**src/rtl/display_scan_mux_pkg.sv**
```systemverilog
// Shared types and constants for the seven-segment display scan blocks.
package display_scan_mux_pkg;

  typedef enum logic [1:0] {
    DEAD_T = 2'd0,
    ONES   = 2'd1,
    DEAD_O = 2'd2,
    TENS   = 2'd3
  } scan_state_t;

  localparam logic [1:0] AN_OFF    = 2'b00;
  localparam logic [1:0] AN_ONES   = 2'b01;
  localparam logic [1:0] AN_TENS   = 2'b10;
  localparam logic [6:0] SEG_BLANK = 7'b0;

  // Phase counter width: must hold the longest phase, and never collapse to 0 bits.
  function automatic int cnt_width(input int digit_cycles, input int dead_cycles);
    int m;
    m = (digit_cycles > dead_cycles) ? digit_cycles : dead_cycles;
    if (m < 2) m = 2;
    return $clog2(m);
  endfunction

endpackage

```
**src/rtl/display_scan_mux_timer.sv**
```systemverilog
// Phase counter for the display scan: counts 0..last, flags terminal count, wraps to 0.
// tc is combinational from the count; clr zeroes the count on the next edge.
module display_scan_timer #(
  parameter int W = 2
) (
  input  logic         clk,
  input  logic         rst,
  input  logic         clr,
  input  logic [W-1:0] last,
  output logic         tc
);

  logic [W-1:0] cnt;

  assign tc = (cnt == last);

  always_ff @(posedge clk or posedge rst) begin
    if (rst) begin
      cnt <= '0;
    end else if (clr || tc) begin
      cnt <= '0;
    end else begin
      cnt <= cnt + 1'b1;
    end
  end

endmodule

```
**src/rtl/display_scan_mux.sv**
```systemverilog
// Two-digit seven-segment scan driver with dead-time blanking and per-digit snapshot.
// Outputs decode registered state only; en low blanks on the next edge.
module display_scan_mux
  import display_scan_mux_pkg::*;
#(
  parameter int DIGIT_CYCLES = 50000,
  parameter int DEAD_CYCLES  = 500
) (
  input  logic       clk,
  input  logic       rst,
  input  logic       en,
  input  logic [6:0] seg_tens,
  input  logic [6:0] seg_ones,
  output logic [6:0] seg,
  output logic [1:0] an,
  output logic       frame
);

  localparam int         W         = cnt_width(DIGIT_CYCLES, DEAD_CYCLES);
  localparam logic [W-1:0] DIG_LAST  = W'(DIGIT_CYCLES - 1);
  localparam logic [W-1:0] DEAD_LAST = W'((DEAD_CYCLES > 0) ? DEAD_CYCLES - 1 : 0);
  localparam bit         NO_DEAD   = (DEAD_CYCLES == 0);

  scan_state_t  state;
  scan_state_t  nxt;
  logic [6:0]   snap;
  logic [W-1:0] last;
  logic         tc;

  assign last = (state == ONES || state == TENS) ? DIG_LAST : DEAD_LAST;

  display_scan_timer #(.W(W)) u_timer (
    .clk  (clk),
    .rst  (rst),
    .clr  (!en),
    .last (last),
    .tc   (tc)
  );

  // With no dead time, DEAD_T is only ever seen as the one-cycle post-reset state.
  always_comb begin
    nxt = state;
    case (state)
      DEAD_T:  nxt = ONES;
      ONES:    nxt = NO_DEAD ? TENS : DEAD_O;
      DEAD_O:  nxt = TENS;
      TENS:    nxt = NO_DEAD ? ONES : DEAD_T;
      default: nxt = DEAD_T;
    endcase
  end

  always_ff @(posedge clk or posedge rst) begin
    if (rst) begin
      state <= DEAD_T;
      snap  <= SEG_BLANK;
      frame <= 1'b0;
    end else if (!en) begin
      state <= DEAD_T;
      snap  <= SEG_BLANK;
      frame <= 1'b0;
    end else begin
      frame <= tc && (state == TENS);
      if (tc) begin
        state <= nxt;
        if (nxt == ONES) begin
          snap <= seg_ones;
        end else if (nxt == TENS) begin
          snap <= seg_tens;
        end
      end
    end
  end

  always_comb begin
    an  = AN_OFF;
    seg = SEG_BLANK;
    case (state)
      ONES: begin
        an  = AN_ONES;
        seg = snap;
      end
      TENS: begin
        an  = AN_TENS;
        seg = snap;
      end
      default: begin
        an  = AN_OFF;
        seg = SEG_BLANK;
      end
    endcase
  end

endmodule
```
**config.mk**
```make
export PLATFORM = ihp-sg13g2
export DESIGN_NAME = display_scan_mux
export DESIGN_NICKNAME = d
export VERILOG_FILES = /design/src/rtl/display_scan_mux_pkg.sv /design/src/rtl/display_scan_mux_timer.sv /design/src/rtl/display_scan_mux.sv
export SDC_FILE = /design/constraint.sdc
export NUM_CORES = 1
export LEC_CHECK = 0
export BUFFER_PORTS_ARGS = -buffer_cell sg13g2_buf_2
export CORE_MARGIN = 24
export CORE_UTILIZATION = 50
export CTS_BUF_LIST = sg13g2_buf_16
export DETAILED_ROUTE_END_ITERATION = 8
export GPL_ROUTABILITY_DRIVEN = 0
export PLACE_DENSITY = 0.76
export SKIP_LAST_GASP = 1
export SYNTH_ARGS = -nofsm -noshare
export SYNTH_HDL_FRONTEND = slang
export SYNTH_SLANG_ARGS = --single-unit
```
**constraint.sdc**
```tcl
create_clock -name clk -period 2.3 [get_ports clk]
set_clock_uncertainty 0.15 [all_clocks]
set_input_delay 0.23 -clock clk [delete_from_list [all_inputs] [get_ports clk]]
set_output_delay 0.23 -clock clk [all_outputs]
set_load 0.1 [all_outputs]
```
==> results of run 1 <==
layer usage:
layer   vias up  track usage
Metal5        -            0
Metal4        2            0
Metal3       18       0.0618
Metal2      482        0.131
Metal1      605            -
sequential cells by signal, indices dropped and copies added (netlist names):
register and count:
frame 1, state 2, snap 7, u_timer.cnt 16
cells by family (layout without fill, tap and decap cells):
| kind of cell | count (synthesis) | count (layout) | synth area share |
|---|---|---|---|
| compound gates | 9 | 9 | 0.0315 |
| flops | 26 | 26 | 0.491 |
| mux | 8 | 8 | 0.0559 |
| xor+xnor | 16 | 16 | 0.0895 |
| buf+inv | 18 | 54 | 0.0510 |
| simple gates | 79 | 79 | 0.281 |
through the flow:
step | util | instances
after detailed placement | 0.578 | 185
final | 0.627 | 192
after global routing | 0.627 | 192
after global placement | 0.578 | 185
after CTS | 0.627 | 192
after floorplan | - | 156
critical path, stage by stage (launching register included):
cell	delay (ps)
sg13g2_dfrbpq_1	260
sg13g2_nand2b_1	90
sg13g2_nor4_1	270
sg13g2_o21ai_1	130
sg13g2_o21ai_1	250
sg13g2_buf_1	230
sg13g2_nor2_1	80
final timing paths:
check,from,to,slack (ps),depth (start not counted)
worst max-delay path,u_timer.cnt[8]$_DFF_PP0_,u_timer.cnt[12]$_DFF_PP0_,720,6
worst min-delay path,en,frame$_DFF_PP0_,150,2
worst max register to register,u_timer.cnt[8]$_DFF_PP0_,u_timer.cnt[12]$_DFF_PP0_,720,6
worst min register to register,u_timer.cnt[0]$_DFF_PP0_,u_timer.cnt[0]$_DFF_PP0_,170,1
max in group asynchronous,rst,u_timer.cnt[14]$_DFF_PP0_,1230,4
min in group asynchronous,rst,snap[0]$_DFFE_PP0P_,250,2
Yosys cell counts:
master,n
sg13g2_a21oi_1,7
sg13g2_and2_1,18
sg13g2_and3_1,3
sg13g2_and4_1,1
sg13g2_buf_1,5
sg13g2_buf_2,2
sg13g2_buf_8,1
sg13g2_dfrbpq_1,26
sg13g2_inv_1,10
sg13g2_mux2_1,8
sg13g2_nand2_1,7
sg13g2_nand2b_1,2
sg13g2_nand3_1,6
sg13g2_nand4_1,4
sg13g2_nor2_1,18
sg13g2_nor2_2,2
sg13g2_nor2b_1,3
sg13g2_nor3_1,7
sg13g2_nor3_2,1
sg13g2_nor4_1,3
sg13g2_nor4_2,1
sg13g2_o21ai_1,2
sg13g2_or2_1,2
sg13g2_or4_1,1
sg13g2_xnor2_1,7
sg13g2_xor2_1,9
cell type report:
class	instances	area, µm²
clock buffer	5	227
multi-input combinational	112	1190
clock inverter	2	10.9
timing repair buffer	37	316
sequential	26	1270
inverter	10	54.4
fill	252	1830
power by group through the flow:
| stage | sequential, mW | combinational (mW) | clock (mW) |
|---|---|---|---|
| floorplan | 0.625 | 0.0178 | 0 |
| global placement | 0.625 | 0.0292 | 0 |
| detailed placement | 0.626 | 0.0310 | 0 |
| CTS | 0.621 | 0.0312 | 0.450 |
| global route | 0.621 | 0.0345 | 0.467 |
| finish | 0.621 | 0.0305 | 0.446 |
==> flow_results.xml, run 1 <==
<?xml version="1.0" encoding="UTF-8"?>
<metrics>
  <group name="sta">
    <metric name="max_clock_freq" unit="MHz">632</metric>
    <metric name="setup_viol" unit="">0</metric>
    <metric name="hold_viol" unit="">0</metric>
    <metric name="timing.slew.headroom" unit="">0.880</metric>
    <metric name="finalWorstSetupSlack" unit="ps">718</metric>
    <metric name="post-route-min-period" unit="ps">1580</metric>
    <metric name="summed_negative_setup_slack_over_all_endpoints" unit="ps">0</metric>
    <metric name="fin_hold_ws" unit="ps">146</metric>
    <metric name="timing_max_transition_violations_final" unit="">0</metric>
    <metric name="tightest_slew" unit="ps">300</metric>
    <metric name="fanout_violations" unit="">0</metric>
    <metric name="final_critical_path_share_of_the_clock_period" unit="">0.688</metric>
    <metric name="rsz0062_at_grt" unit="">no</metric>
  </group>
  <group name="route">
    <metric name="route.metal4.wl" unit="µm">73</metric>
    <metric name="wl" unit="µm">4520</metric>
    <metric name="detail_route.wl_per_cell" unit="µm">23.5</metric>
    <metric name="num_vias" unit="">1107</metric>
    <metric name="antenna_violating_nets_post_route" unit="">0</metric>
    <metric name="metal2Wirelength" unit="µm">2650</metric>
    <metric name="top_layer" unit="">Metal5</metric>
    <metric name="initial_drt_pass_iterations" unit="">4</metric>
    <metric name="vias_per_cell" unit="">5.77</metric>
    <metric name="first_iter_violations" unit="">67</metric>
    <metric name="route.metal3.wl" unit="µm">1780</metric>
    <metric name="drcViolationCount" unit="">0</metric>
  </group>
  <group name="critical_path">
    <metric name="max_fanout_on_critical_path" unit="">8</metric>
    <metric name="crit_path_start_kind" unit="">register</metric>
    <metric name="worst-endpoint-required" unit="ps">2160</metric>
    <metric name="critPathArrivalTime" unit="ps">1440</metric>
    <metric name="critical_path.endpoint_type" unit="">register</metric>
    <metric name="timing_worst_setup_path_type" unit="">register to register</metric>
  </group>
  <group name="run_status">
    <metric name="result_of_the_run" unit="">complete, no violations</metric>
  </group>
  <group name="synthesis">
    <metric name="synth.yosys.seq_area_share" unit="">0.491</metric>
    <metric name="synthCells" unit="">156</metric>
    <metric name="syn_area" unit="mm²">0.00259</metric>
    <metric name="synth_top_cell_by_area" unit="">sg13g2_dfrbpq_1</metric>
    <metric name="syn_nets" unit="">173</metric>
    <metric name="yosys.area.top_type_share" unit="">0.491</metric>
    <metric name="synth.distinct_cells" unit="">26</metric>
    <metric name="synth.yosys.warnings" unit="">1</metric>
    <metric name="synth_top_cells_by_area" unit="">sg13g2_dfrbpq_1, sg13g2_and2_1, sg13g2_mux2_1</metric>
    <metric name="yosys_register_bits" unit="">26</metric>
    <metric name="postSynthAreaPerCell" unit="µm²">16.6</metric>
  </group>
  <group name="pwr">
    <metric name="switching_share" unit="">0.134</metric>
    <metric name="power.static_leakage" unit="nW">131</metric>
    <metric name="netSwitchingPower" unit="mW">0.147</metric>
    <metric name="post_layout_total_power" unit="mW">1.10</metric>
    <metric name="share_clk_of_total_power" unit="">0.406</metric>
    <metric name="power_density" unit="mW/mm²">357</metric>
    <metric name="sequentialPowerShare" unit="">0.566</metric>
    <metric name="max-vdd-ir-drop" unit="V">0.00162</metric>
    <metric name="cell_internal_pwr" unit="mW">0.950</metric>
    <metric name="power.combinational.fraction" unit="">0.028</metric>
  </group>
  <group name="clock_network">
    <metric name="cts_root_buffer" unit="">sg13g2_buf_16</metric>
    <metric name="post_cts_resized" unit="">0</metric>
    <metric name="clk_path_buf_depth" unit="">2</metric>
    <metric name="post-cts-setup-buffers" unit="">0</metric>
    <metric name="tritoncts" unit="">built</metric>
    <metric name="max_h_tree_level" unit="">2</metric>
    <metric name="cts-buffers-inserted" unit="">5</metric>
    <metric name="postCtsHoldBufs" unit="">0</metric>
    <metric name="path_clk_slew" unit="ps">20</metric>
    <metric name="tritoncts_sink_count" unit="">26</metric>
    <metric name="clk-insertion-delay-late" unit="ps">130</metric>
  </group>
  <group name="global_route">
    <metric name="pin_count_of_the_biggest_net_entering_global_routing" unit="">9</metric>
    <metric name="grt.total_usage" unit="">0.0460</metric>
    <metric name="first_global_vias" unit="">1143</metric>
    <metric name="number_of_antenna_violations_at_the_first_check_in_global_routing" unit="">0</metric>
    <metric name="wire_length_of_the_first_global_routing_pass" unit="µm">7340</metric>
    <metric name="grt_overflow" unit="">0</metric>
  </group>
  <group name="layout">
    <metric name="layout.cells.most_common_list" unit="">sg13g2_dfrbpq_1, sg13g2_buf_2, sg13g2_nor2_1, sg13g2_and2_1, sg13g2_inv_1</metric>
    <metric name="area_delta_synth_final" unit="%">18.3</metric>
    <metric name="antenna-diode-count" unit="">0</metric>
    <metric name="proportion_of_layout_cells_with_a_drive_suffix_above_1" unit="">0.182</metric>
    <metric name="finish.instance_area" unit="mm²">0.00307</metric>
    <metric name="net_count_reported_at_finish" unit="">209</metric>
  </group>
  <group name="die">
    <metric name="fp-row-count" unit="">18</metric>
    <metric name="i_o_pins" unit="">27</metric>
    <metric name="die_w" unit="µm">120</metric>
    <metric name="chipHeight" unit="µm">120</metric>
    <metric name="placeableCoreArea" unit="mm²">0.00490</metric>
    <metric name="design.die.area" unit="mm²">0.0144</metric>
    <metric name="initial_utilization" unit="">0.530</metric>
    <metric name="tap-cell-count" unit="">0</metric>
  </group>
  <group name="placement">
    <metric name="dpl.hpwl" unit="µm">3590</metric>
    <metric name="dp_worst_setup_slack" unit="ps">759</metric>
    <metric name="dpl_cell_area" unit="mm²">0.00283</metric>
    <metric name="port_buffers" unit="">26</metric>
  </group>
  <group name="hold_path">
    <metric name="hold_path.class" unit="">primary input to register</metric>
  </group>
  <group name="run">
    <metric name="maxCapViolCount" unit="">0</metric>
  </group>
</metrics>
(Power assumes the default switching activity.)
==> inputs of run 2 (changes only) <==
Clock period 2.3 ns to 1.5 ns, I/O delays scaled along.
==> flow_results.xml, run 2 (synthesized netlist as in run 1, its figures left out) <==
<?xml version="1.0" encoding="UTF-8"?>
<metrics>
  <group name="layout">
    <metric name="largest-register" unit="">u_timer.cnt</metric>
    <metric name="largest_reg_flops" unit="">16</metric>
    <metric name="top_regs" unit="">u_timer.cnt: 16 flops, snap: 7 flops, state: 2 flops</metric>
    <metric name="final_util" unit="">0.636</metric>
    <metric name="layout.cells.most_common_list" unit="">sg13g2_buf_2, sg13g2_dfrbpq_1, sg13g2_nor2_1, sg13g2_and2_1, sg13g2_buf_1</metric>
    <metric name="finish.instance_area" unit="mm²">0.00312</metric>
    <metric name="area_delta_synth_final" unit="%">20.1</metric>
    <metric name="antenna-diode-count" unit="">0</metric>
    <metric name="fillers" unit="">255</metric>
    <metric name="mostFrequentLayoutCell" unit="">sg13g2_buf_2</metric>
    <metric name="proportion_of_layout_cells_with_a_drive_suffix_above_1" unit="">0.192</metric>
    <metric name="net_count_reported_at_finish" unit="">215</metric>
  </group>
  <group name="global_route">
    <metric name="wire_length_of_the_first_global_routing_pass" unit="µm">7470</metric>
    <metric name="first_global_vias" unit="">1211</metric>
    <metric name="grt.total_usage" unit="">0.0468</metric>
    <metric name="number_of_antenna_violations_at_the_first_check_in_global_routing" unit="">0</metric>
    <metric name="grt_overflow" unit="">0</metric>
    <metric name="pin_count_of_the_biggest_net_entering_global_routing" unit="">9</metric>
  </group>
  <group name="sta">
    <metric name="max_clock_freq" unit="MHz">716</metric>
    <metric name="tightest_slew" unit="ps">260</metric>
    <metric name="timing.slew.headroom" unit="">0.896</metric>
    <metric name="setup_viol" unit="">0</metric>
    <metric name="timing_max_transition_violations_final" unit="">0</metric>
    <metric name="fanout_violations" unit="">0</metric>
    <metric name="hold_viol" unit="">0</metric>
    <metric name="summed_negative_setup_slack_over_all_endpoints" unit="ps">0</metric>
    <metric name="rsz0062_at_grt" unit="">no</metric>
    <metric name="post-route-min-period" unit="ps">1400</metric>
    <metric name="final_critical_path_share_of_the_clock_period" unit="">0.931</metric>
  </group>
  <group name="route">
    <metric name="first_iter_violations" unit="">56</metric>
    <metric name="detail_route.wl_per_cell" unit="µm">22.4</metric>
    <metric name="antenna_violating_nets_post_route" unit="">0</metric>
    <metric name="vias_per_cell" unit="">5.63</metric>
    <metric name="wl" unit="µm">4430</metric>
    <metric name="num_vias" unit="">1115</metric>
    <metric name="drcViolationCount" unit="">0</metric>
    <metric name="initial_drt_pass_iterations" unit="">4</metric>
  </group>
  <group name="pwr">
    <metric name="post_layout_total_power" unit="mW">1.69</metric>
    <metric name="netSwitchingPower" unit="mW">0.226</metric>
    <metric name="switching_share" unit="">0.134</metric>
    <metric name="power.static_leakage" unit="nW">130</metric>
    <metric name="sequentialPowerShare" unit="">0.564</metric>
    <metric name="share_clk_of_total_power" unit="">0.405</metric>
    <metric name="power_density" unit="mW/mm²">541</metric>
    <metric name="cell_internal_pwr" unit="mW">1.46</metric>
    <metric name="power.combinational.fraction" unit="">0.031</metric>
    <metric name="max-vdd-ir-drop" unit="V">0.00252</metric>
  </group>
  <group name="clock_network">
    <metric name="tritoncts_sink_count" unit="">26</metric>
    <metric name="tritoncts" unit="">built</metric>
    <metric name="cts_root_buffer" unit="">sg13g2_buf_16</metric>
    <metric name="path_clk_slew" unit="ps">20</metric>
    <metric name="clk-insertion-delay-late" unit="ps">130</metric>
    <metric name="cts-buffers-inserted" unit="">5</metric>
    <metric name="post_cts_resized" unit="">0</metric>
    <metric name="post-cts-setup-buffers" unit="">0</metric>
    <metric name="max_h_tree_level" unit="">2</metric>
    <metric name="clk_path_buf_depth" unit="">2</metric>
    <metric name="postCtsHoldBufs" unit="">0</metric>
  </group>
  <group name="run">
    <metric name="maxCapViolCount" unit="">0</metric>
  </group>
  <group name="die">
    <metric name="die_w" unit="µm">120</metric>
    <metric name="fp-row-count" unit="">18</metric>
    <metric name="chipHeight" unit="µm">120</metric>
    <metric name="tap-cell-count" unit="">0</metric>
    <metric name="placeableCoreArea" unit="mm²">0.00490</metric>
    <metric name="i_o_pins" unit="">27</metric>
    <metric name="design.die.area" unit="mm²">0.0144</metric>
    <metric name="initial_utilization" unit="">0.530</metric>
  </group>
  <group name="placement">
    <metric name="dpl.hpwl" unit="µm">3560</metric>
    <metric name="dpl_cell_area" unit="mm²">0.00288</metric>
    <metric name="port_buffers" unit="">26</metric>
  </group>
  <group name="critical_path">
    <metric name="critPathArrivalTime" unit="ps">1260</metric>
    <metric name="timing_worst_setup_path_type" unit="">register to register</metric>
    <metric name="critical_path.endpoint_type" unit="">register</metric>
    <metric name="crit_path_start_kind" unit="">register</metric>
    <metric name="worst-endpoint-required" unit="ps">1360</metric>
    <metric name="max_fanout_on_critical_path" unit="">8</metric>
  </group>
  <group name="run_status">
    <metric name="result_of_the_run" unit="">complete, no violations</metric>
  </group>
  <group name="hold_path">
    <metric name="hold_path.class" unit="">primary input to register</metric>
  </group>
</metrics>
==> run 2: cell count changes in the layout (fill, tap and decap cells not counted), sizes merged <==
cell,delta
buf,+6
==> run 2: path summary, 6_finish.rpt <==
check / startpoint / endpoint / slack, ps / cells past startpoint
min in group asynchronous: rst / snap[0]$_DFFE_PP0P_ / 160 / 2
worst max-delay path: u_timer.cnt[0]$_DFF_PP0_ / u_timer.cnt[14]$_DFF_PP0_ / 100 / 6
worst min-delay path: en / frame$_DFF_PP0_ / 50 / 2
max in group asynchronous: rst / u_timer.cnt[4]$_DFF_PP0_ / 720 / 3
worst min register to register: u_timer.cnt[5]$_DFF_PP0_ / u_timer.cnt[5]$_DFF_PP0_ / 210 / 2
worst max register to register: u_timer.cnt[0]$_DFF_PP0_ / u_timer.cnt[14]$_DFF_PP0_ / 100 / 6
==> run 2: cell type report <==
cell class,count,area [µm²],share of cell area
repair buffers,43,363,0.116
multi-input cells,112,1190,0.381
inverters,10,54.4,0.0175
clock buffers,5,227,0.0728
clock inverters,2,10.9,0.00349
flip-flops and latches,26,1270,0.409
==> run 2: power groups by stage <==
stage	registers, mW	logic, mW	clock network (mW)
floorplan	0.958	0.0273	0
detailed placement	0.957	0.0515	0
global placement	0.956	0.0501	0
CTS	0.950	0.0523	0.693
global route	0.950	0.0588	0.725
finish	0.950	0.0522	0.683
==> run 2: critical path, stage by stage (launching register included) <==
cell	delay, ps
sg13g2_dfrbpq_1	180
sg13g2_buf_1	110
sg13g2_nand4_1	170
sg13g2_nor3_2	270
sg13g2_nand4_1	200
sg13g2_xor2_1	140
sg13g2_nor2_2	50
==> run 2: per-stage QoR <==
step           worst slack (ps)  hold WS [ps]  instances
2_1_floorplan              18.2           129        156
3_3_place_gp               98.1           190        191
3_5_place_dp               42.3           190        191
4_1_cts                    37.2          45.9        198
5_1_grt                    25.1          54.2        198
6_report                    104          53.5        198
==> run 2: per-layer routing <==
layer,vias up,wire [µm],GRT usage
Metal5,-,0,0
Metal3,4,1820,0.0671
Metal4,0,13,0
Metal1,622,-,-
Metal2,489,2600,0.127
==> inputs of run 3 (changes only) <==
Settings changed: CORE_MARGIN 24 to 20.
==> flow_results.xml, run 3 (synthesized netlist as in run 1, its figures left out) <==
<?xml version="1.0" encoding="UTF-8"?>
<metrics>
  <group name="run_status">
    <metric name="result_of_the_run" unit="">complete, no violations</metric>
  </group>
  <group name="pwr">
    <metric name="post_layout_total_power" unit="mW">1.70</metric>
    <metric name="max-vdd-ir-drop" unit="V">0.00222</metric>
    <metric name="power.static_leakage" unit="nW">127</metric>
    <metric name="power_density" unit="mW/mm²">532</metric>
  </group>
  <group name="route">
    <metric name="wl" unit="µm">4540</metric>
    <metric name="vias_per_cell" unit="">5.74</metric>
    <metric name="num_vias" unit="">1166</metric>
    <metric name="route.metal4.wl" unit="µm">28</metric>
    <metric name="metal2Wirelength" unit="µm">2560</metric>
    <metric name="antenna_violating_nets_post_route" unit="">0</metric>
    <metric name="top_layer" unit="">Metal4</metric>
    <metric name="route.metal3.wl" unit="µm">1950</metric>
    <metric name="detail_route.wl_per_cell" unit="µm">22.3</metric>
    <metric name="initial_drt_pass_iterations" unit="">3</metric>
    <metric name="drcViolationCount" unit="">0</metric>
    <metric name="first_iter_violations" unit="">78</metric>
  </group>
  <group name="die">
    <metric name="fp-row-count" unit="">18</metric>
    <metric name="chipHeight" unit="µm">112</metric>
    <metric name="die_w" unit="µm">112</metric>
    <metric name="i_o_pins" unit="">27</metric>
    <metric name="design.die.area" unit="mm²">0.0126</metric>
    <metric name="placeableCoreArea" unit="mm²">0.00487</metric>
    <metric name="tap-cell-count" unit="">0</metric>
    <metric name="initial_utilization" unit="">0.533</metric>
  </group>
  <group name="sta">
    <metric name="fanout_violations" unit="">0</metric>
    <metric name="summed_negative_setup_slack_over_all_endpoints" unit="ps">0</metric>
    <metric name="final_critical_path_share_of_the_clock_period" unit="">0.950</metric>
    <metric name="hold_viol" unit="">0</metric>
    <metric name="tightest_slew" unit="ps">227</metric>
    <metric name="max_clock_freq" unit="MHz">702</metric>
    <metric name="timing.slew.headroom" unit="">0.910</metric>
    <metric name="post-route-min-period" unit="ps">1420</metric>
    <metric name="setup_viol" unit="">0</metric>
    <metric name="rsz0062_at_grt" unit="">no</metric>
    <metric name="timing_max_transition_violations_final" unit="">0</metric>
  </group>
  <group name="hold_path">
    <metric name="hold_path.class" unit="">primary input to register</metric>
  </group>
  <group name="global_route">
    <metric name="number_of_antenna_violations_at_the_first_check_in_global_routing" unit="">0</metric>
    <metric name="first_global_vias" unit="">1220</metric>
    <metric name="grt_overflow" unit="">0</metric>
    <metric name="wire_length_of_the_first_global_routing_pass" unit="µm">7130</metric>
    <metric name="pin_count_of_the_biggest_net_entering_global_routing" unit="">9</metric>
    <metric name="grt.total_usage" unit="">0.0525</metric>
  </group>
  <group name="layout">
    <metric name="layout.cells.most_common_list" unit="">sg13g2_buf_2, sg13g2_dfrbpq_1, sg13g2_nor2_1, sg13g2_and2_1, sg13g2_buf_1</metric>
    <metric name="largest_reg_flops" unit="">16</metric>
    <metric name="finish.instance_area" unit="mm²">0.00319</metric>
    <metric name="net_count_reported_at_finish" unit="">220</metric>
    <metric name="proportion_of_layout_cells_with_a_drive_suffix_above_1" unit="">0.197</metric>
    <metric name="area_delta_synth_final" unit="%">23.1</metric>
    <metric name="mostFrequentLayoutCell" unit="">sg13g2_buf_2</metric>
    <metric name="largest-register" unit="">u_timer.cnt</metric>
    <metric name="final_util" unit="">0.656</metric>
    <metric name="antenna-diode-count" unit="">0</metric>
    <metric name="top_regs" unit="">u_timer.cnt: 16 flops, snap: 7 flops, state: 2 flops</metric>
  </group>
  <group name="clock_network">
    <metric name="clk_path_buf_depth" unit="">2</metric>
    <metric name="cts-buffers-inserted" unit="">5</metric>
    <metric name="path_clk_slew" unit="ps">20</metric>
    <metric name="tritoncts_sink_count" unit="">26</metric>
    <metric name="max_h_tree_level" unit="">2</metric>
    <metric name="cts_root_buffer" unit="">sg13g2_buf_16</metric>
    <metric name="clk-insertion-delay-late" unit="ps">140</metric>
    <metric name="post_cts_resized" unit="">0</metric>
    <metric name="tritoncts" unit="">built</metric>
  </group>
  <group name="run">
    <metric name="maxCapViolCount" unit="">0</metric>
  </group>
  <group name="placement">
    <metric name="dpl.hpwl" unit="µm">3540</metric>
    <metric name="dpl_cell_area" unit="mm²">0.00293</metric>
    <metric name="port_buffers" unit="">26</metric>
  </group>
  <group name="critical_path">
    <metric name="timing_worst_setup_path_type" unit="">register to register</metric>
    <metric name="worst_path_dominant_cell_family" unit="">simple AND/OR/NAND/NOR gates</metric>
    <metric name="slowest_cell_on_the_critical_path" unit="">sg13g2_and3_1</metric>
    <metric name="critPathArrivalTime" unit="ps">1300</metric>
    <metric name="buf_inv_on_cp" unit="">0</metric>
    <metric name="worst-endpoint-required" unit="ps">1370</metric>
    <metric name="timing.critical_path.cells" unit="">or4_1, nor4_2, and3_1, mux2_1, and2_1</metric>
    <metric name="crit_path_start_kind" unit="">register</metric>
    <metric name="critical_path.endpoint_type" unit="">register</metric>
    <metric name="timing.critical_path.slowest_cell_delay" unit="ps">290</metric>
    <metric name="max_fanout_on_critical_path" unit="">7</metric>
  </group>
</metrics>
## run 3: cell types whose count changed in the layout (fill, tap and decap cells not counted), sizes merged
| cell | delta |
|---|---|
| buf | +5 |
## run 3: cell type report
type | instances | area, µm²
Inverter | 10 | 54.4
Clock inverter | 2 | 10.9
Multi-Input combinational cell | 112 | 1190
Clock buffer | 5 | 227
Fill cell | 238 | 1670
Sequential cell | 26 | 1270
Timing Repair Buffer | 48 | 439
## run 3: final timing paths
check | startpoint | end | slack [ps] | cells after the start
max in group asynchronous | rst | snap[4]$_DFFE_PP0P_ | 710 | 3
setup reg to reg | u_timer.cnt[3]$_DFF_PP0_ | snap[6]$_DFFE_PP0P_ | 80 | 5
hold / removal | en | state[1]$_DFFE_PP0P_ | 40 | 2
hold reg to reg | u_timer.cnt[15]$_DFF_PP0_ | u_timer.cnt[15]$_DFF_PP0_ | 200 | 2
setup / recovery | u_timer.cnt[3]$_DFF_PP0_ | snap[6]$_DFFE_PP0P_ | 80 | 5
min in group asynchronous | rst | snap[6]$_DFFE_PP0P_ | 200 | 2
## run 3: power breakdown
group          total (mW)  internal [mW]  switching, mW
Clock               0.692          0.489          0.203
Combinational      0.0580         0.0267         0.0313
Sequential          0.949          0.947        0.00184
## run 3: layer usage
metal | global-route usage | vias to the layer above
Metal1 | - | 631
Metal5 | 0 | -
Metal3 | 0.0846 | 10
Metal4 | 0 | 0
Metal2 | 0.132 | 525
## run 3: per-stage QoR
| stage | hold slack [ps] | worst slack (ps) | cells |
|---|---|---|---|
| after detailed placement | 188 | 70.5 | 195 |
| after global routing | 44.6 | 17.4 | 203 |
| after CTS | 41.1 | 64.1 | 202 |
| after global placement | 181 | 132 | 195 |
| final | 44.0 | 75.2 | 203 |
| after floorplan | 129 | 18.2 | 156 |
## run 3: worst register-to-register path: cells and delay by family (launching register included)
family           cells  stage delay [ps]
multiplexers         1              210
flip-flops           1              210
AND/OR/NAND/NOR      4              740
## run 3: what timing repair did
| item | in CTS | in global routing |
|---|---|---|
| setup endpoints to repair | 0 | 4 |
| setup buffers | 0 | 1 |
| hold buffers | 0 | 0 |
